## src/rtl/fifo_upsizing.sv

```systemverilog
`default_nettype none
// ============================================================================
// Module   : fifo_upsizing
// Brief    : Packs narrow beats into wide words and queues them in a FIFO
//            with a registered wide-side read port.
// Revision : 1.0
// ============================================================================
module fifo_upsizing #(
    parameter int MEM_DEPTH           = 16,
    parameter int DATA_WIDTH_IN       = 32,
    parameter int DATA_WIDTH_OUT      = 128,
    parameter int EXTRA_DATA_WIDTH    = 8,
    parameter int NEARLY_FULL_THRESH  = 12,
    parameter int NEARLY_EMPTY_THRESH = 2,
    localparam int RATIO              = DATA_WIDTH_OUT / DATA_WIDTH_IN,
    localparam int DST_W              = $clog2(RATIO)
) (
    input  logic                                       clk,
    input  logic                                       rst,
    input  logic [DST_W-1:0]                           wr_dst,
    input  logic                                       wr_en,
    input  logic                                       wr_commit,
    input  logic [DATA_WIDTH_IN+EXTRA_DATA_WIDTH-1:0]  data_in,
    input  logic                                       rd_en,
    output logic [DATA_WIDTH_OUT+EXTRA_DATA_WIDTH-1:0] data_out,
    output logic [RATIO-1:0]                           lane_valid_out,
    output logic [RATIO-1:0]                           pack_lanes,
    output logic                                       fifo_full,
    output logic                                       fifo_empty,
    output logic                                       fifo_nearly_full,
    output logic                                       fifo_nearly_empty,
    output logic                                       fifo_one_from_full
);

    // Tiny depths collapse to a fixed 4-entry FIFO with fixed thresholds.
    localparam bit SMALL        = ($clog2(MEM_DEPTH) < 2);
    localparam int FIFO_SIZE    = SMALL ? 4 : MEM_DEPTH;
    localparam int NEARLY_FULL  = SMALL ? 3 : NEARLY_FULL_THRESH;
    localparam int NEARLY_EMPTY = SMALL ? 1 : NEARLY_EMPTY_THRESH;
    localparam int PTR_W        = $clog2(FIFO_SIZE);
    localparam int CNT_W        = $clog2(FIFO_SIZE + 1);
    localparam int WORD_W       = DATA_WIDTH_OUT + EXTRA_DATA_WIDTH;
    localparam int ENTRY_W      = WORD_W + RATIO;

    localparam logic [CNT_W-1:0] C_FULL_CNT  = CNT_W'(FIFO_SIZE);
    localparam logic [CNT_W-1:0] C_OFF_CNT   = CNT_W'(FIFO_SIZE - 1);
    localparam logic [CNT_W-1:0] C_NF_CNT    = CNT_W'(NEARLY_FULL);
    localparam logic [CNT_W-1:0] C_NE_CNT    = CNT_W'(NEARLY_EMPTY);
    localparam logic [PTR_W-1:0] C_PTR_LAST  = PTR_W'(FIFO_SIZE - 1);
    localparam logic [DST_W-1:0] C_LAST_LANE = DST_W'(RATIO - 1);

    logic [ENTRY_W-1:0]          mem_q [FIFO_SIZE];
    logic [PTR_W-1:0]            wrptr_q, wrptr_d;
    logic [PTR_W-1:0]            rdptr_q, rdptr_d;
    logic [CNT_W-1:0]            count_q, count_d;
    logic [DATA_WIDTH_OUT-1:0]   pack_q, pack_d;
    logic [RATIO-1:0]            pack_lanes_q, pack_lanes_d;
    logic [WORD_W-1:0]           data_out_q, data_out_d;
    logic [RATIO-1:0]            lane_valid_q, lane_valid_d;

    logic [DATA_WIDTH_IN-1:0]    w_beat;
    logic [EXTRA_DATA_WIDTH-1:0] w_extra;
    logic [DATA_WIDTH_OUT-1:0]   w_merged_word;
    logic [RATIO-1:0]            w_merged_lanes;
    logic                        w_acc;
    logic                        w_commit;
    logic                        w_pop;

    assign w_beat   = data_in[DATA_WIDTH_IN-1:0];
    assign w_extra  = data_in[DATA_WIDTH_IN +: EXTRA_DATA_WIDTH];
    assign w_acc    = wr_en & ~fifo_full;
    assign w_commit = w_acc & (wr_commit | (wr_dst == C_LAST_LANE));
    assign w_pop    = rd_en & ~fifo_empty;

    // The committed word must include the beat arriving this cycle.
    always_comb begin
        w_merged_word                                      = pack_q;
        w_merged_word[wr_dst*DATA_WIDTH_IN +: DATA_WIDTH_IN] = w_beat;
        w_merged_lanes                                     = pack_lanes_q;
        w_merged_lanes[wr_dst]                             = 1'b1;
    end

    always_comb begin
        pack_d       = pack_q;
        pack_lanes_d = pack_lanes_q;
        wrptr_d      = wrptr_q;
        rdptr_d      = rdptr_q;
        count_d      = count_q;
        data_out_d   = data_out_q;
        lane_valid_d = lane_valid_q;

        if (w_commit) begin
            pack_d       = '0;
            pack_lanes_d = '0;
            wrptr_d      = (wrptr_q == C_PTR_LAST) ? '0 : wrptr_q + PTR_W'(1);
        end else if (w_acc) begin
            pack_d       = w_merged_word;
            pack_lanes_d = w_merged_lanes;
        end

        if (w_pop) begin
            {data_out_d, lane_valid_d} = mem_q[rdptr_q];
            rdptr_d = (rdptr_q == C_PTR_LAST) ? '0 : rdptr_q + PTR_W'(1);
        end

        case ({w_commit, w_pop})
            2'b10:   count_d = count_q + CNT_W'(1);
            2'b01:   count_d = count_q - CNT_W'(1);
            default: count_d = count_q;
        endcase
    end

    always_ff @(posedge clk) begin
        if (!rst) begin
            wrptr_q      <= '0;
            rdptr_q      <= '0;
            count_q      <= '0;
            pack_q       <= '0;
            pack_lanes_q <= '0;
            data_out_q   <= '0;
            lane_valid_q <= '0;
        end else begin
            wrptr_q      <= wrptr_d;
            rdptr_q      <= rdptr_d;
            count_q      <= count_d;
            pack_q       <= pack_d;
            pack_lanes_q <= pack_lanes_d;
            data_out_q   <= data_out_d;
            lane_valid_q <= lane_valid_d;
        end
    end

    // Storage carries no reset; only entries behind a commit are ever read.
    always_ff @(posedge clk) begin
        if (rst && w_commit) begin
            mem_q[wrptr_q] <= {w_extra, w_merged_word, w_merged_lanes};
        end
    end

    assign data_out           = data_out_q;
    assign lane_valid_out     = lane_valid_q;
    assign pack_lanes         = pack_lanes_q;
    assign fifo_full          = (count_q == C_FULL_CNT);
    assign fifo_empty         = (count_q == '0);
    assign fifo_nearly_full   = (count_q >= C_NF_CNT);
    assign fifo_nearly_empty  = (count_q <= C_NE_CNT);
    assign fifo_one_from_full = (count_q == C_OFF_CNT);

endmodule
`default_nettype wire

```

## config.mk

```make
export PLATFORM = asap7
export DESIGN_NAME = fifo_upsizing
export DESIGN_NICKNAME = d
export VERILOG_FILES = /design/src/rtl/fifo_upsizing.sv
export SDC_FILE = /design/constraint.sdc
export NUM_CORES = 2
export LEC_CHECK = 0
export ABC_CLOCK_PERIOD_IN_PS = 755
export BUFFER_PORTS_ARGS = -buffer_cell BUFx2_ASAP7_75t_R
export CORE_MARGIN = 1.5
export CORE_UTILIZATION = 38
export CORNER = WC
export DETAILED_ROUTE_END_ITERATION = 12
export GPL_TIMING_DRIVEN = 0
export HOLD_SLACK_MARGIN = 8.0
export PLACE_DENSITY = 0.65
export SYNTH_ARGS = -nofsm -noshare
export SYNTH_HDL_FRONTEND = slang
export SYNTH_SLANG_ARGS = --single-unit
export TNS_END_PERCENT = 1
```

## constraint.sdc

```tcl
# times in ps, capacitances in fF
create_clock -name clk -period 755 [get_ports clk]
set_input_delay 37.75 -clock clk [delete_from_list [all_inputs] [get_ports clk]]
set_output_delay 37.75 -clock clk [all_outputs]
set_load 0.5 [all_outputs]
```

==> qor.tcl <==
set qor(die_width_um) 69.7
set qor(pwr_density_cell_nw_per_um2) 5950
set qor(clock_skew_ps) 17.5
set qor(critPathMaxFanout) 10
set qor(post_route_cells_drive_above_1_share_pct) 44.2
set qor(finalCriticalPeriod_ps) 754
set qor(io-pin-count) 196
set qor(cts_max_path_buffers) 4
set qor(synth.yosys.seq_area_share_pct) 43.5
set qor(ys_warn_count) 1
set qor(hp-class) {in2reg}
set qor(timing.fmax_ghz) 1.33
set qor(remaining_drc_errors) 0
set qor(synthesis.nets) 13223
set qor(grt_overflow) 0
set qor(max_slew.worst_pin.slew_ps) 281
set qor(row_count) 246
set qor(hold_violation_count_in_the_final_report) 0
set qor(slew_headroom_pct) 12.1
set qor(cts_setup_buffers) 0
set qor(start_util_pct) 38.2
set qor(synth.ff_latch_count) 2525
set qor(number_of_global_route_vias_before_repair) 102121
set qor(crit_path_start_kind) {flop}
set qor(drt_pre_antenna_iters) 8
set qor(num_antenna_cells) 0
set qor(max-cap-violations) 0
set qor(peakVddDrop_v) 0.00351
set qor(syn-instance-count) 13174
set qor(cts_made_buffers) 152
set qor(synth_area_um2) 1690
set qor(htree_levels) 4
set qor(critPathKind) {reg2reg}
set qor(slew_violations) 0
set qor(fp.dieH_um) 69.7
set qor(pwr-share-seq_pct) 39.4
set qor(totalWireLength_um) 55700
set qor(port_buffers) 193
set qor(yosys-top-cells-area) {DFFHQNx1 (44%), NAND2x1 (18%), OA21x2 (14%), OA211x2 (9.6%), BUFx2 (4.8%)}
set qor(finalCritPeriodShare_pct) 99.8
set qor(p_int_mw) 7.50
set qor(clkLatencyLatePin_ps) 176
set qor(finish.net_count) 13708
set qor(syn2layout_area_growth_pct) 7.63
set qor(combPwrFrac_pct) 32.8
set qor(clock_tree.root_cell) {BUFx16f}
set qor(finalWeightedCongestion) 0.619
set qor(cts_sinks) 2525
set qor(nFillCells) 21252
set qor(grt_util_all_layers_pct) 13.1
set qor(outcome) {finished clean}
set qor(synth_area_per_cell_um2) 0.128
set qor(synthDistinctLibCells) 32
set qor(critical_path_capture_point_type) {flop}
set qor(grt_max_degree) 24
set qor(core_area_um2) 4430
set qor(final.setup.tns_ps) 0
set qor(share_clk_of_total_power_pct) 27.8
set qor(critPathArrivalTime_ps) 896
set qor(hold_slack_ps) 37.4
set qor(switchingPower_mw) 3.32
set qor(total_half_perimeter_wirelength_after_legalization_and_detailed_placement_um) 39100
set qor(drt-wirelength-per-cell_um) 3.84
set qor(grt_pass1_wl_um) 74700
set qor(final_common_cell) {NAND2x1}
set qor(cellLeakagePower_nw) 24700
set qor(tritoncts) {done}
set qor(setup_viol_count_final) 0
set qor(antenna_left) 0
set qor(netlist.area_leader.share_pct) 43.5
set qor(cp_data_required_time_ps) 898
set qor(floorplan.die_area_um2) 4860
set qor(power_switching_share_pct) 30.6
set qor(drtIter0Drc) 3100
set qor(path_clk_slew_ps) 22
set qor(mostFrequentLayoutCells) {NAND2x1 (3,451), DFFHQNx1 (2,525), OA21x2 (2,260), BUFx2 (1,459), OA211x2 (1,390)}
set qor(vias_per_cell) 8.67
set qor(rsz0062_at_grt) {false}
set qor(synth_top_area_cell) {DFFHQNx1}
set qor(routed-via-count) 125891
-- through the flow --
stage	area, µm²	utilization [%]	std cells	total power [mW]	setup slack (ps)
after global placement	1730	39.0	14107	7.87	23.4
after floorplan	1690	-	13174	7.06	156
after global routing	1820	41.1	14512	11.1	0.905
after CTS	1820	41.1	14512	10.8	9.39
after detailed placement	1730	39.0	14107	7.88	18.8
final	1820	41.1	14512	10.8	1.46
-- power by group through the flow --
| stage | Clock (mW) | Sequential, mW | Combinational, mW |
|---|---|---|---|
| global route | 3.10 | 4.30 | 3.68 |
| finish | 3.01 | 4.28 | 3.55 |
| global placement | 0 | 4.38 | 3.50 |
| detailed placement | 0 | 4.38 | 3.50 |
| floorplan | 0 | 4.34 | 2.72 |
| CTS | 3.01 | 4.28 | 3.53 |
-- cells in the mapped netlist --
cell and number:
NAND3x1 1, DFFHQNx1 2525, FAx1 2, BUFx2 1104, AND2x2 19, NOR3x2 1
OAI21x1 2, BUFx6f 35, OR5x1 1, AND5x2 1, AND5x1 1, XNOR2x2 5
OA211x2 1390, NOR3x1 1, BUFx3 243, OR3x1 27, AOI21x1 2, BUFx12f 7
OR4x1 4, AO21x2 1, OA21x2 2260, BUFx4f 73, INVx1 1286, AO21x1 258
INVx2 1, OA33x2 280, OR2x2 73, AND4x1 2, NOR2x1 110, AND3x1 6
NAND2x1 3452, AO221x1 1
-- per-layer routing --
metal	vias up	global-route usage, %	share of wire, %	routed length, µm
M1	44332	-	-	-
M2	71483	30.1	36	20100
M3	9139	25.4	46	25400
M4	898	5.34	14	8030
M5	37	3.26	3.9	2170
M6	2	0.0846	0.099	55
M7	-	0	0.0054	3
-- worst max-delay path: stages (launching register included) --
cell      delay [ps]
DFFHQNx1         113
AND4x1            69
AO21x2            68
BUFx6f            49
OR3x1             26
BUFx3             70
BUFx2            149
BUFx3             87
OA21x2            41
-- layout make-up --
cell class	count	area, µm²	area share [%]
inverter	1287	56.3	3.09
tap	740	21.6	1.18
multi-input combinational	7900	782	43.0
timing repair buffer	331	24.1	1.32
clock buffer	232	77.9	4.28
sequential	2525	736	40.4
clock inverter	35	5.45	0.299
buffer	1462	117	6.44
-- repair_timing --
item | 4_1_cts | 5_1_grt
hold buffers | 138 | 0
endpoints found under the setup margin | 0 | 7
endpoints found under the hold margin | 949 | 0
resized for setup | 0 | 3
-- cell families (layout without fill, tap and decap cells) --
group           Yosys count  in the layout  share of synthesized area [%]
xor+xnor                  5              5                         0.0474
compound gates         4194           4194                           27.0
buf+inv                2749           3347                           10.3
flops                  2525           2525                           43.5
simple gates           3699           3699                           19.2
fa+ha+maj                 2              2                         0.0241
-- flip-flops by register name, indices dropped and copies added (netlist names) --
signal,flops
pack_q,128
count_q,5
lane_valid_out,4
wrptr_q,4
mem_q,2240
pack_lanes,4
data_out,136
rdptr_q,4
-- worst paths after layout --
check | startpoint | end | slack, ps | cells past startpoint
setup / recovery | count_q[3]$_SDFFE_PN0P_ | mem_q[5][92]$_DFFE_PP_ | 1 | 8
setup reg to reg | count_q[3]$_SDFFE_PN0P_ | mem_q[5][92]$_DFFE_PP_ | 1 | 8
hold / removal | data_in[26] | mem_q[14][30]$_DFFE_PP_ | 37 | 4
hold reg to reg | mem_q[7][134]$_DFFE_PP_ | mem_q[7][134]$_DFFE_PP_ | 97 | 2
Note: power is estimated with default switching activity, not from simulation.
